[src/rtl/shift_issue_stage.sv]
// rtl/shift_issue_stage.sv - RV32I shift decode and two-entry skid buffer feeding barrelshifter32
module shift_issue_stage #(
    parameter int CNT_W = 32
) (
    input  logic             clk,
    input  logic             rst,
    input  logic             flush,
    input  logic             in_valid,
    output logic             in_ready,
    input  logic [31:0]      in_instr,
    input  logic [31:0]      in_rs1_val,
    input  logic [31:0]      in_rs2_val,
    output logic             out_valid,
    input  logic             out_ready,
    output logic [31:0]      out_data,
    output logic [4:0]       out_shamt,
    output logic [2:0]       out_func3,
    output logic             out_is_sra,
    output logic [4:0]       out_rd,
    output logic             out_illegal,
    output logic [CNT_W-1:0] stat_issued
);

    typedef enum logic [1:0] {
        EMPTY = 2'd0,
        ONE   = 2'd1,
        TWO   = 2'd2
    } state_t;

    typedef struct packed {
        logic [31:0] data;
        logic [4:0]  shamt;
        logic [2:0]  func3;
        logic        is_sra;
        logic [4:0]  rd;
        logic        illegal;
    } entry_t;

    localparam logic [6:0] OP_REG = 7'b0110011;
    localparam logic [6:0] OP_IMM = 7'b0010011;
    localparam logic [6:0] F7_0   = 7'b0000000;
    localparam logic [6:0] F7_SRA = 7'b0100000;

    state_t state;
    state_t state_next;
    entry_t or_q;
    entry_t sk_q;
    entry_t dec;

    logic accept;
    logic drain;
    logic load_or_in;
    logic load_or_sk;
    logic load_sk;

    logic [6:0] op;
    logic [2:0] f3;
    logic [6:0] f7;
    logic       is_shift_op;
    logic       legal;

    // Decode
    always_comb begin
        op          = in_instr[6:0];
        f3          = in_instr[14:12];
        f7          = in_instr[31:25];
        is_shift_op = (op == OP_REG) || (op == OP_IMM);
        legal       = is_shift_op &&
                      (((f3 == 3'b001) && (f7 == F7_0)) ||
                       ((f3 == 3'b101) && ((f7 == F7_0) || (f7 == F7_SRA))));
        dec         = '0;
        dec.data    = in_rs1_val;
        dec.rd      = in_instr[11:7];
        dec.illegal = !legal;
        if (legal) begin
            dec.shamt  = (op == OP_REG) ? in_rs2_val[4:0] : in_instr[24:20];
            dec.func3  = f3;
            dec.is_sra = (f7 == F7_SRA);
        end
    end

    assign accept = in_valid && in_ready;
    assign drain  = out_valid && out_ready;

    // FSM: state register
    always_ff @(posedge clk) begin
        if (rst) begin
            state <= EMPTY;
        end else begin
            state <= state_next;
        end
    end

    // FSM: next state
    always_comb begin
        state_next = state;
        case (state)
            EMPTY: begin
                if (accept) begin
                    state_next = ONE;
                end
            end
            ONE: begin
                if (accept && !drain) begin
                    state_next = TWO;
                end else if (!accept && drain) begin
                    state_next = EMPTY;
                end
            end
            TWO: begin
                if (drain) begin
                    state_next = ONE;
                end
            end
            default: state_next = EMPTY;
        endcase
        if (flush) begin
            state_next = EMPTY;
        end
    end

    // FSM: outputs and datapath load enables
    always_comb begin
        in_ready   = !rst && (state != TWO);
        out_valid  = (state != EMPTY);
        load_or_in = 1'b0;
        load_or_sk = 1'b0;
        load_sk    = 1'b0;
        if (!flush) begin
            case (state)
                EMPTY:   load_or_in = accept;
                ONE: begin
                    load_or_in = accept && drain;
                    load_sk    = accept && !drain;
                end
                TWO:     load_or_sk = drain;
                default: ;
            endcase
        end
    end

    always_ff @(posedge clk) begin
        if (rst) begin
            or_q <= '0;
            sk_q <= '0;
        end else begin
            if (load_or_in) begin
                or_q <= dec;
            end else if (load_or_sk) begin
                or_q <= sk_q;
            end
            if (load_sk) begin
                sk_q <= dec;
            end
        end
    end

    // Flush does not cancel a drain that happens in the same cycle
    always_ff @(posedge clk) begin
        if (rst) begin
            stat_issued <= '0;
        end else if (drain && !or_q.illegal) begin
            stat_issued <= stat_issued + CNT_W'(1);
        end
    end

    assign out_data    = or_q.data;
    assign out_shamt   = or_q.shamt;
    assign out_func3   = or_q.func3;
    assign out_is_sra  = or_q.is_sra;
    assign out_rd      = or_q.rd;
    assign out_illegal = or_q.illegal;

endmodule

[config.mk]
export PLATFORM = asap7
export DESIGN_NAME = shift_issue_stage
export DESIGN_NICKNAME = d
export VERILOG_FILES = /design/src/rtl/shift_issue_stage.sv
export SDC_FILE = /design/constraint.sdc
export NUM_CORES = 1
export LEC_CHECK = 0
export BUFFER_PORTS_ARGS = -buffer_cell BUFx2_ASAP7_75t_R
export CELL_PAD_IN_SITES_DETAIL_PLACEMENT = 0
export CELL_PAD_IN_SITES_GLOBAL_PLACEMENT = 2
export CORE_MARGIN = 1
export CORE_UTILIZATION = 36
export CORNER = BC
export DETAILED_ROUTE_END_ITERATION = 10
export PLACE_DENSITY = 0.84
export RECOVER_POWER = 50
export SYNTH_ARGS = -nofsm -noshare
export SYNTH_HDL_FRONTEND = slang
export SYNTH_SLANG_ARGS = --single-unit
[constraint.sdc]
# times in ps, capacitances in fF
create_clock -name clk -period 420 [get_ports clk]
set_input_delay 21 -clock clk [delete_from_list [all_inputs] [get_ports clk]]
set_output_delay 21 -clock clk [all_outputs]
set_load 1 [all_outputs]
[asap7_excerpts/config.mk]
# Excerpt of asap7/config.mk
# The design's config.mk overrides what is set with ?=.
export DONT_USE_CELLS          = *x1p*_ASAP7* *xp*_ASAP7*
export DONT_USE_CELLS          += SDF* ICG*
export MIN_ROUTING_LAYER       ?= M2
export MIN_CLK_ROUTING_LAYER   ?= M4
export MAX_ROUTING_LAYER       ?= M7
[asap7_excerpts/tech.lef]
# Excerpt of asap7/lef/asap7_tech_1x_201209.lef
LAYER M2
  TYPE ROUTING ;
  DIRECTION HORIZONTAL ;
  WIDTH 0.018 ;
  PITCH 0.045 0.036 ;
END M2
LAYER M3
  TYPE ROUTING ;
  DIRECTION VERTICAL ;
  PITCH 0.036 ;
  WIDTH 0.018 ;
END M3
LAYER M4
  TYPE ROUTING ;
  DIRECTION HORIZONTAL ;
  PITCH 0.048 ;
  WIDTH 0.024 ;
END M4
LAYER M5
  TYPE ROUTING ;
  DIRECTION VERTICAL ;
  PITCH 0.048 ;
  WIDTH 0.024 ;
END M5
LAYER M6
  TYPE ROUTING ;
  DIRECTION HORIZONTAL ;
  PITCH 0.064 ;
  WIDTH 0.032 ;
END M6
LAYER M7
  TYPE ROUTING ;
  DIRECTION VERTICAL ;
  PITCH 0.064 ;
  WIDTH 0.032 ;
  TYPE ROUTING ;
  DIRECTION VERTICAL ;
END M7
# Excerpt of asap7/lef/asap7sc7p5t_28_R_1x_220121a.lef
SITE asap7sc7p5t
  CLASS CORE ;
  SIZE 0.054 BY 0.270 ;
END asap7sc7p5t
[asap7_excerpts/setRC.tcl]
# Excerpt of asap7/setRC.tcl
# Resistance in kohm and capacitance in fF, per um of wire. Final timing uses extracted values instead.
set_layer_rc -layer M2 -resistance 4.62311E-02 -capacitance 1.84542E-01
set_layer_rc -layer M3 -resistance 3.63251E-02 -capacitance 1.53955E-01
set_layer_rc -layer M4 -resistance 2.03083E-02 -capacitance 1.89434E-01
set_layer_rc -layer M5 -resistance 1.93005E-02 -capacitance 1.71593E-01
set_layer_rc -layer M6 -resistance 1.18619E-02 -capacitance 1.76146E-01
set_layer_rc -layer M7 -resistance 1.25311E-02 -capacitance 1.47030E-01
set_wire_rc -signal -resistance 3.23151E-02 -capacitance 1.73323E-01
set_wire_rc -clock -resistance 5.13971E-02 -capacitance 1.44549E-01
[asap7_excerpts/cells.lib]
/* Parts of the Liberty data used for synthesis and timing (excerpt, values as in the source). It
   holds, for a selection of cell families, the type with the most total area after synthesis. Some
   cells of the worst setup path after layout are included. Some of that path's arcs have their
   delay table, with only the index points near the path's slews and loads. Of an arc's conditions,
   only those that set its delay on the path are kept. Further tables are examples, with their first
   few index points only. Units and nominal conditions, the same in each file, are given once. Other
   cells, attributes and tables are omitted. */
/* asap7/lib/NLDM/asap7sc7p5t_AO_RVT_FF_nldm_211120.lib.gz */
library (asap7sc7p5t_AO_RVT_FF_nldm_211120) {
  delay_model : table_lookup;
  capacitive_load_unit (1,ff);
  leakage_power_unit : "1pW";
  time_unit : "1ps";
  voltage_unit : "1V";
  input_threshold_pct_fall : 50;
  input_threshold_pct_rise : 50;
  nom_temperature : 0;
  nom_voltage : 0.77;
  output_threshold_pct_fall : 50;
  output_threshold_pct_rise : 50;
  slew_lower_threshold_pct_fall : 10;
  slew_lower_threshold_pct_rise : 10;
  slew_upper_threshold_pct_fall : 90;
  slew_upper_threshold_pct_rise : 90;
  operating_conditions (PVT_0P77V_0C) {
    process : 1;
    temperature : 0;
    voltage : 0.77;
  }
  lu_table_template (delay_template_7x7_x1) {
    variable_1 : input_net_transition;
    variable_2 : total_output_net_capacitance;
  }
  cell (AO22x1_ASAP7_75t_R) {
    area : 0.13122;
    leakage_power () {
      value : 71.8776;
    }
    pin (Y) {
      direction : output;
      function : "(A1 * A2) + (B1 * B2)";
      max_capacitance : 46.08;
      timing () {
        related_pin : "B1";
        timing_sense : positive_unate;
        timing_type : combinational;
        when : "(!A1 * A2 * B2)";
        cell_fall (delay_template_7x7_x1) {
          index_1 ("20, 40");
          index_2 ("0.72, 1.44");
          values ( \
            "22.463, 24.8038", \
            "27.6652, 30.0832" \
          );
        }
      }
    }
    pin (A1) {
      direction : input;
      capacitance : 0.415121;
    }
    pin (A2) {
      direction : input;
      capacitance : 0.451093;
    }
    pin (B1) {
      direction : input;
      capacitance : 0.439486;
    }
    pin (B2) {
      direction : input;
      capacitance : 0.466129;
    }
  }
}
/* asap7/lib/NLDM/asap7sc7p5t_INVBUF_RVT_FF_nldm_220122.lib.gz */
library (asap7sc7p5t_INVBUF_RVT_FF_nldm_211120) {
  lu_table_template (delay_template_7x7_x1) {
    variable_1 : input_net_transition;
    variable_2 : total_output_net_capacitance;
  }
  cell (BUFx3_ASAP7_75t_R) {
    area : 0.08748;
    pin (Y) {
      direction : output;
      function : "A";
      max_capacitance : 92.16;
      timing () {
        related_pin : "A";
        timing_sense : positive_unate;
        timing_type : combinational;
        cell_rise (delay_template_7x7_x1) {
          index_1 ("5, 10");
          index_2 ("46.08, 92.16");
          values ( \
            "52.1587, 92.8633", \
            "53.6453, 94.3518" \
          );
        }
      }
    }
    pin (A) {
      direction : input;
      capacitance : 0.693513;
    }
  }
  cell (INVx1_ASAP7_75t_R) {
    area : 0.04374;
    leakage_power () {
      value : 32.6162;
    }
    pin (Y) {
      direction : output;
      function : "!A";
      max_capacitance : 46.08;
      timing () {
        related_pin : "A";
        timing_sense : negative_unate;
        timing_type : combinational;
        cell_rise (delay_template_7x7_x1) {
          index_1 ("40, 80, 160");
          index_2 ("0.72, 1.44");
          values ( \
            "11.5826, 15.3862", \
            "15.5679, 20.7902", \
            "21.3729, 28.3053" \
          );
        }
      }
    }
    pin (A) {
      direction : input;
      capacitance : 0.683716;
    }
  }
}
/* asap7/lib/NLDM/asap7sc7p5t_OA_RVT_FF_nldm_211120.lib.gz */
library (asap7sc7p5t_OA_RVT_FF_nldm_211120) {
  lu_table_template (delay_template_7x7_x1) {
    variable_1 : input_net_transition;
    variable_2 : total_output_net_capacitance;
  }
  cell (OA211x2_ASAP7_75t_R) {
    area : 0.11664;
    leakage_power () {
      value : 109.87;
    }
    pin (Y) {
      direction : output;
      function : "(A1 * B * C) + (A2 * B * C)";
      max_capacitance : 92.16;
    }
    pin (A1) {
      direction : input;
      capacitance : 0.541166;
    }
    pin (A2) {
      direction : input;
      capacitance : 0.570419;
    }
    pin (B) {
      direction : input;
      capacitance : 0.437017;
    }
    pin (C) {
      direction : input;
      capacitance : 0.447261;
    }
  }
  cell (OAI22x1_ASAP7_75t_R) {
    area : 0.1458;
    pin (Y) {
      direction : output;
      function : "(!A1 * !A2) + (!B1 * !B2)";
      max_capacitance : 46.08;
      timing () {
        related_pin : "B1";
        timing_sense : negative_unate;
        timing_type : combinational;
        when : "(A1 * !A2 * !B2)";
        cell_fall (delay_template_7x7_x1) {
          index_1 ("80, 160, 320");
          index_2 ("0.72, 1.44, 2.88");
          values ( \
            "14.8489, 17.4748, 21.9549", \
            "17.8819, 21.2531, 27.2686", \
            "20.5839, 25.2241, 33.0636" \
          );
        }
      }
    }
    pin (A1) {
      direction : input;
      capacitance : 1.19764;
    }
    pin (A2) {
      direction : input;
      capacitance : 1.33519;
    }
    pin (B1) {
      direction : input;
      capacitance : 1.10439;
    }
    pin (B2) {
      direction : input;
      capacitance : 1.24926;
    }
  }
}
/* asap7/lib/NLDM/asap7sc7p5t_SIMPLE_RVT_FF_nldm_211120.lib.gz */
library (asap7sc7p5t_SIMPLE_RVT_FF_nldm_250407) {
  lu_table_template (delay_template_7x7) {
    variable_1 : input_net_transition;
    variable_2 : total_output_net_capacitance;
  }
  cell (AND4x1_ASAP7_75t_R) {
    area : 0.10206;
    pin (Y) {
      direction : output;
      function : "(A * B * C * D)";
      max_capacitance : 46.08;
      timing () {
        related_pin : "A";
        timing_sense : positive_unate;
        timing_type : combinational;
        cell_rise (delay_template_7x7) {
          index_1 ("5, 10, 20, 40");
          index_2 ("0.72, 1.44");
          values ( \
            "19.0343, 21.9196", \
            "20.1919, 23.0759", \
            "22.7831, 25.654", \
            "26.5672, 29.4923" \
          );
        }
      }
    }
    pin (A) {
      direction : input;
      capacitance : 0.65759;
    }
    pin (B) {
      direction : input;
      capacitance : 0.613859;
    }
    pin (C) {
      direction : input;
      capacitance : 0.612111;
    }
    pin (D) {
      direction : input;
      capacitance : 0.630056;
    }
  }
  cell (NOR2x1_ASAP7_75t_R) {
    area : 0.08748;
    cell_leakage_power : 45.8729;
    leakage_power () {
      value : 45.8729;
    }
    pin (Y) {
      direction : output;
      function : "(!A * !B)";
      max_capacitance : 46.08;
    }
    pin (A) {
      direction : input;
      capacitance : 1.08944;
    }
    pin (B) {
      direction : input;
      capacitance : 1.10419;
    }
  }
  cell (OR2x2_ASAP7_75t_R) {
    area : 0.08748;
    pin (Y) {
      direction : output;
      function : "(A) + (B)";
      max_capacitance : 92.16;
      timing () {
        related_pin : "B";
        timing_sense : positive_unate;
        timing_type : combinational;
        cell_rise (delay_template_7x7) {
          index_1 ("80, 160");
          index_2 ("1.44, 2.88");
          values ( \
            "26.7702, 29.2902", \
            "33.2783, 36.071" \
          );
        }
      }
    }
    pin (A) {
      direction : input;
      capacitance : 0.574119;
    }
    pin (B) {
      direction : input;
      capacitance : 0.572042;
    }
  }
}
/* asap7/lib/NLDM/asap7sc7p5t_SEQ_RVT_FF_nldm_220123.lib */
library (asap7sc7p5t_SEQ_RVT_FF_nldm_220123) {
  lu_table_template (delay_template_7x7) {
    variable_1 : input_net_transition;
    variable_2 : total_output_net_capacitance;
  }
  power_lut_template (passive_power_template_7x1) {
    variable_1 : input_transition_time;
  }
  cell (DFFHQNx1_ASAP7_75t_R) {
    area : 0.2916;
    leakage_power () {
      value : 150.698;
    }
    pin (QN) {
      direction : output;
      function : "IQN";
      max_capacitance : 46.08;
      timing () {
        related_pin : "CLK";
        timing_sense : non_unate;
        timing_type : rising_edge;
        cell_fall (delay_template_7x7) {
          index_1 ("5, 10, 20");
          index_2 ("2.88, 5.76, 11.52");
          values ( \
            "41.5655, 50.4255, 65.2031", \
            "43.095, 51.954, 66.7169", \
            "45.8049, 54.6668, 69.46" \
          );
        }
      }
    }
    pin (CLK) {
      direction : input;
      capacitance : 0.52201;
      internal_power () {
        when : "(!D * !QN)";
        fall_power (passive_power_template_7x1) {
          index_1 ("5, 10");
          values ( \
            "0.729938, 0.724046" \
          );
        }
      }
    }
    pin (D) {
      direction : input;
      capacitance : 0.62135;
    }
    ff (IQN,IQNN) {
      clocked_on : "CLK";
      next_state : "!D";
    }
  }
}
Word-level counts from Yosys, hierarchy flattened --
Cells that the tools add are included.
Word-level totals: output and inout bits 81, bits of input ports 101, register bits after elaboration 128
Cells by class: equality and inequality tests 11, reduce and logical (&&, ||, !) cells 24, $add $sub $neg 1, muxes and demuxes 15
Operator list (count):
- 47-bit 2-to-1 mux | 2
- 32-bit by 1-bit adder with 32-bit output (second input constant) | 1
- 7-bit by 6-bit == test with 1-bit output (second input constant) | 2
- 1-bit logical AND | 10
- 9-bit 2-to-1 mux | 1
- 2-bit 2-to-1 mux | 4
- 7-bit by 5-bit == test with 1-bit output (second input constant) | 1
- 7-bit zero test | 1
- 2-bit != test (second input constant) | 3
- 2-bit one-hot mux with 3 select lines | 1
- 1-bit zero test | 5
- 1-bit 2-to-1 mux | 5
- 5-bit 2-to-1 mux | 1
- 2-bit nonzero test | 2
- 3-bit by 1-bit == test with 1-bit output (second input constant) | 1
- 3-bit == test (second input constant) | 1
- 1-bit logical OR | 3
- 3-bit != test (second input constant) | 1
- 3-bit AND reduction | 1
- 2-bit by 1-bit == test with 1-bit output (second input constant) | 1
- 2-bit == test (second input constant) | 1
- 2-bit zero test | 1
- 1-bit one-hot mux with 2 select lines | 1
- 2-bit OR reduction | 1

Logic depth before layout (Yosys ltp) --
depth after elaboration 8, mapped depth 9, depth with buffers taken out 5

Least setup slack after synthesis --
Ideal clock, no wire load.
path kind reg2reg, start point register stat_issued[1], end point register stat_issued[28], path slack 206.1 ps, cell stages (with the launch flop) 7, period minus slack after synthesis 213.9 ps, buffers on the path 1, data arrival time 199.0 ps, cell sequence DFFHQNx1 -> OR4x1 -> OR5x2 -> BUFx6f -> OR5x1 -> XNOR2x1 -> AND2x4
Between the ends: longest elaborated chain between the ends 1
RTL lines:
- from (decl) | line 21 | output logic [CNT_W-1:0] stat_issued
- from (signal assigned) | line 163 | stat_issued <= stat_issued + CNT_W'(1);
- 32-bit by 1-bit adder with 32-bit output | line 163
No other way between the ends. A chain may end at the register's enable or synchronous reset.

Worst setup path after layout --
start point register state[1], end point register or_q (netlist bit out_shamt[3])
Between the ends: longest elaborated chain between the ends 7, elaborated cells on any way between the ends 15
RTL lines:
- from (decl) | line 44 | state_t state;
- from (signal assigned) | line 90 | state <= state_next;
- 2-bit != test | line 124 | in_ready = !rst && (state != TWO);
- 1-bit logical AND | line 124
- 1-bit logical AND | line 82 | assign accept = in_valid && in_ready;
- 1-bit logical AND | line 133 | load_or_in = accept && drain;
- 1-bit one-hot mux with 2 select lines | line 130 | case (state)
- 1-bit 2-to-1 mux | line 129 | if (!flush) begin
- 47-bit 2-to-1 mux or 2-bit nonzero test (tied branches)
- to (signal assigned) | line 150 | or_q <= sk_q;
- to (decl) | line 46 | entry_t or_q;
Parallel ways exist; a longest one is shown, timed or not.

Use of the excerpt's cells after synthesis --
Instances and area:
- DFFHQNx1 | count 127, area 37.033 sq um
- INVx1 | count 133, area 5.817 sq um
- AO22x1 | count 42, area 5.511 sq um
- OA211x2 | count 41, area 4.782 sq um
- NOR2x1 | count 47, area 4.112 sq um
- OR2x2 | count 40, area 3.499 sq um
- AND4x1 | count 6, area 0.612 sq um
- OAI22x1 | count 4, area 0.583 sq um
- BUFx3 | count 6, area 0.525 sq um
- other types (22) | count 243, area 24.684 sq um
- all cells | count 689, area 87.159 sq um

Worst setup path after layout, arc by arc --
Loads are pin plus wire capacitance. Wire resistance can move a delay away from a plain table lookup.
Launch: path kind reg2reg, clock arrival at the launching flip-flop 60.2 ps
Arcs:
- DFFHQNx1 | arc CLK -> QN, transitions rise -> fall, wire delay to the input 0.0 ps, input slew 11.0 ps, load capacitance 6.86 fF, arc delay 54.6 ps
- INVx1 | arc A -> Y, transitions fall -> rise, wire delay to the input 1.1 ps, input slew 45.2 ps, load capacitance 1.44 fF, arc delay 16.0 ps
- AND4x1 | arc A -> Y, transitions rise -> rise, wire delay to the input 0.1 ps, input slew 19.4 ps, load capacitance 0.79 fF, arc delay 22.9 ps
- BUFx2 | arc A -> Y, transitions rise -> rise, wire delay to the input 0.1 ps, input slew 11.2 ps, load capacitance 32.93 fF, arc delay 51.3 ps
- OR2x2 | arc B -> Y, transitions rise -> rise, wire delay to the input 11.1 ps, input slew 114.8 ps, load capacitance 0.71 fF, arc delay 28.3 ps
- BUFx3 | arc A -> Y, transitions rise -> rise, wire delay to the input 0.0 ps, input slew 8.9 ps, load capacitance 54.30 fF, arc delay 55.2 ps
- OAI22x1 | arc B1 -> Y, transitions rise -> fall, wire delay to the input 10.7 ps, input slew 125.6 ps, load capacitance 0.64 fF, arc delay 16.2 ps
- AO22x1 | arc B1 -> Y, transitions fall -> fall, wire delay to the input 0.1 ps, input slew 23.5 ps, load capacitance 0.72 fF, arc delay 23.3 ps
At the end point: data arrival time 351.3 ps, required time 477.9 ps, path slack 126.6 ps

==> impl_metrics.json <==
{
  "cp.arrival_ps": 351,
  "grtUsageTotal": 0.0750,
  "power.density_mw_per_mm2": 10400,
  "ant_nets": 0,
  "cts_tree": "built",
  "yosys.area.top_type_share": 0.425,
  "nets": 995,
  "antenna_cells": 0,
  "failed_checks": "capacitance limit, slew limit",
  "clock_latency_ps": 62,
  "place_congestion": 0.528,
  "cpPeakStageDelay_ps": 55,
  "placed_area_um2": 98.5,
  "drive_above_1_share": 0.475,
  "design_area_um2": 110,
  "synth-main-ff-cell": "DFFHQNx1",
  "gr-total-overflow": 0,
  "cts_buffers": 17,
  "setup_violations": 0,
  "hp-class": "in2reg",
  "clock-root-buffer": "BUFx4",
  "synth_top_cells_by_count": "INVx1 (133), DFFHQNx1 (127), NOR2x1 (47), AO22x1 (42)",
  "dieArea_um2": 308,
  "max_freq_ghz": 3.41,
  "ys_ff_latch": 127,
  "rsz0062_at_grt": "false",
  "synth_fp_nets": 790,
  "io_pins": 182,
  "fin_ws_ps": 127,
  "final_core_util": 0.463,
  "yosys_warnings": 1,
  "period_share": 0.699,
  "cp_max_fo": 46,
  "dr.pass1.iters": 3,
  "fillCellCount": 1226,
  "cts_htree_levels": 4,
  "synth.top_cells.by_area": "DFFHQNx1 (42%), INVx1 (6.7%), AO22x1 (6.3%), OA211x2 (5.5%), OA21x2 (4.8%)",
  "tightestPinTransition_ps": 331,
  "cts_max_path_buffers": 2,
  "ir_drop_mv": 3.30,
  "syn_area_um2": 87.2,
  "fp.dieH_um": 17.6,
  "syn_to_final_growth_pct": 26.6,
  "start_util": 0.365,
  "core_area_um2": 239,
  "avgSynthCellArea_um2": 0.127,
  "grt_pass1_vias": 6554,
  "finClkSkew_ps": 4.37,
  "clk_pin_slew_ps": 13,
  "hold_viol": 0,
  "rows": 57,
  "slew_headroom": -0.0330,
  "cts_num_sinks": 127,
  "drt_wl_total_um": 1870,
  "wl_per_cell_um": 1.84,
  "power_mw": 1.15,
  "cp_num_buf_inv": 3,
  "crit_required_ps": 478,
  "yosys.area.top_type": "DFFHQNx1",
  "num_vias": 6575,
  "status": "finished, violations left",
  "setup_tns_ps": 0,
  "fin_crit_ps": 293,
  "die_x_um": 17.6,
  "critPathLaunchType": "register",
  "place_ws_ps": 135,
  "worst-setup-path-type": "reg2reg",
  "grt_pass1_wl_um": 3030,
  "postSynthCellCount": 689,
  "port_buffers": 149,
  "timing.max_cap.violations": 1,
  "drv_slew": 72,
  "slowest_stage": "BUFx3",
  "drt-initial-drc-count": 104,
  "cp-end-kind": "register",
  "drc": 0,
  "fin_hold_ws_ps": 2.03,
  "cp_top_family": "buffers and inverters",
  "grt_max_degree": 72,
  "synth_most_common_cell": "INVx1",
  "fin_cells": 1021,
  "placed_cells": 916,
  "power_leakage_nw": 72.4,
  "ys_seq_area_frac": 0.425,
  "async_reset_ff_frac": 0,
  "hpwl_um": 1270,
  "vias_per_cell": 6.44,
  "cp_cell_sequence": "INVx1 -> AND4x1 -> BUFx2 -> OR2x2 -> BUFx3 -> OAI22x1 -> AO22x1",
  "synth_cell_types": 31
}
==> layout by cell type, fill, tap and decap left out, drive strengths merged, types with 23 or more instances in the layout <==
master / instances
AND2: 36
AO22: 42
BUF: 250
DFFHQN: 127
INV: 142
NOR2: 47
OA21: 41
OA211: 41
OR2: 40
OR4: 23
==> final cells by class <==
cell class	count	area, um^2	share of cell area
Sequential cell	127	37.0	0.336
Clock inverter	10	1.18	0.0107
Tap cell	114	3.32	0.0301
Timing Repair Buffer	228	16.7	0.151
Clock buffer	22	5.35	0.0485
Inverter	133	5.82	0.0527
Multi-Input combinational cell	387	41.0	0.371
==> logic make-up after synthesis <==
kind of cell | share of synthesized area
xor gates and xnor gates | 0.0390
buffers and inverters | 0.105
DFF | 0.425
AOI/OAI and AO/OA | 0.207
and+or+nand+nor | 0.224
==> registers in the layout (all words and copies together) (netlist names) <==
name	flops
out_shamt	5
out_rd	5
state	2
out_is_sra	1
out_illegal	1
out_func3	3
out_data	32
stat_issued	32
sk_q	46
==> final timing paths <==
kind	end	from	depth (start not counted)	slack (ps)
min reg2reg	sk_q[0]$_SDFFE_PP0P_	sk_q[0]$_SDFFE_PP0P_	1	40
max reg2reg	out_shamt[3]$_SDFFE_PP0P_	state[1]$_SDFFE_PP0P_	7	127
min	out_func3[2]$_SDFFE_PP0P_	in_instr[14]	4	2
max	out_shamt[3]$_SDFFE_PP0P_	state[1]$_SDFFE_PP0P_	7	127
==> where the power goes <==
group          switching [mW]  total (mW)  internal (mW)  leakage, nW
combinational          0.0353      0.0781         0.0427         45.5
clock                   0.220       0.604          0.384         6.02
sequential            0.00465       0.471          0.466         20.9
total                   0.260        1.15          0.893         72.4
==> per-layer routing <==
| metal | vias up | wire length [um] | global-route usage |
|---|---|---|---|
| M7 | - | 0 | 0 |
| M6 | 0 | 0 | 0 |
| M5 | 2 | 77 | 0.0232 |
| M4 | 88 | 168 | 0.0318 |
| M3 | 311 | 875 | 0.148 |
| M2 | 3504 | 752 | 0.164 |
| M1 | 2670 | - | - |
==> repair_timing <==
| action | 4_1_cts | 5_1_grt |
|---|---|---|
| hold buffers | 68 | 5 |
| setup endpoints to repair | 0 | 0 |
| setup buffers | 0 | 0 |
| resized for setup | 0 | 0 |
| endpoints found under the hold margin | 92 | 5 |
==> worst register-to-register path, delay by kind of cell (launching register included) <==
| kind | cells | stage delay [ps] |
|---|---|---|
| buffers and inverters | 3 | 124 |
| and+or+nand+nor | 2 | 62 |
| DFF | 1 | 55 |
| AOI/OAI and AO/OA | 2 | 50 |
Power figures use the tool's default switching activity.
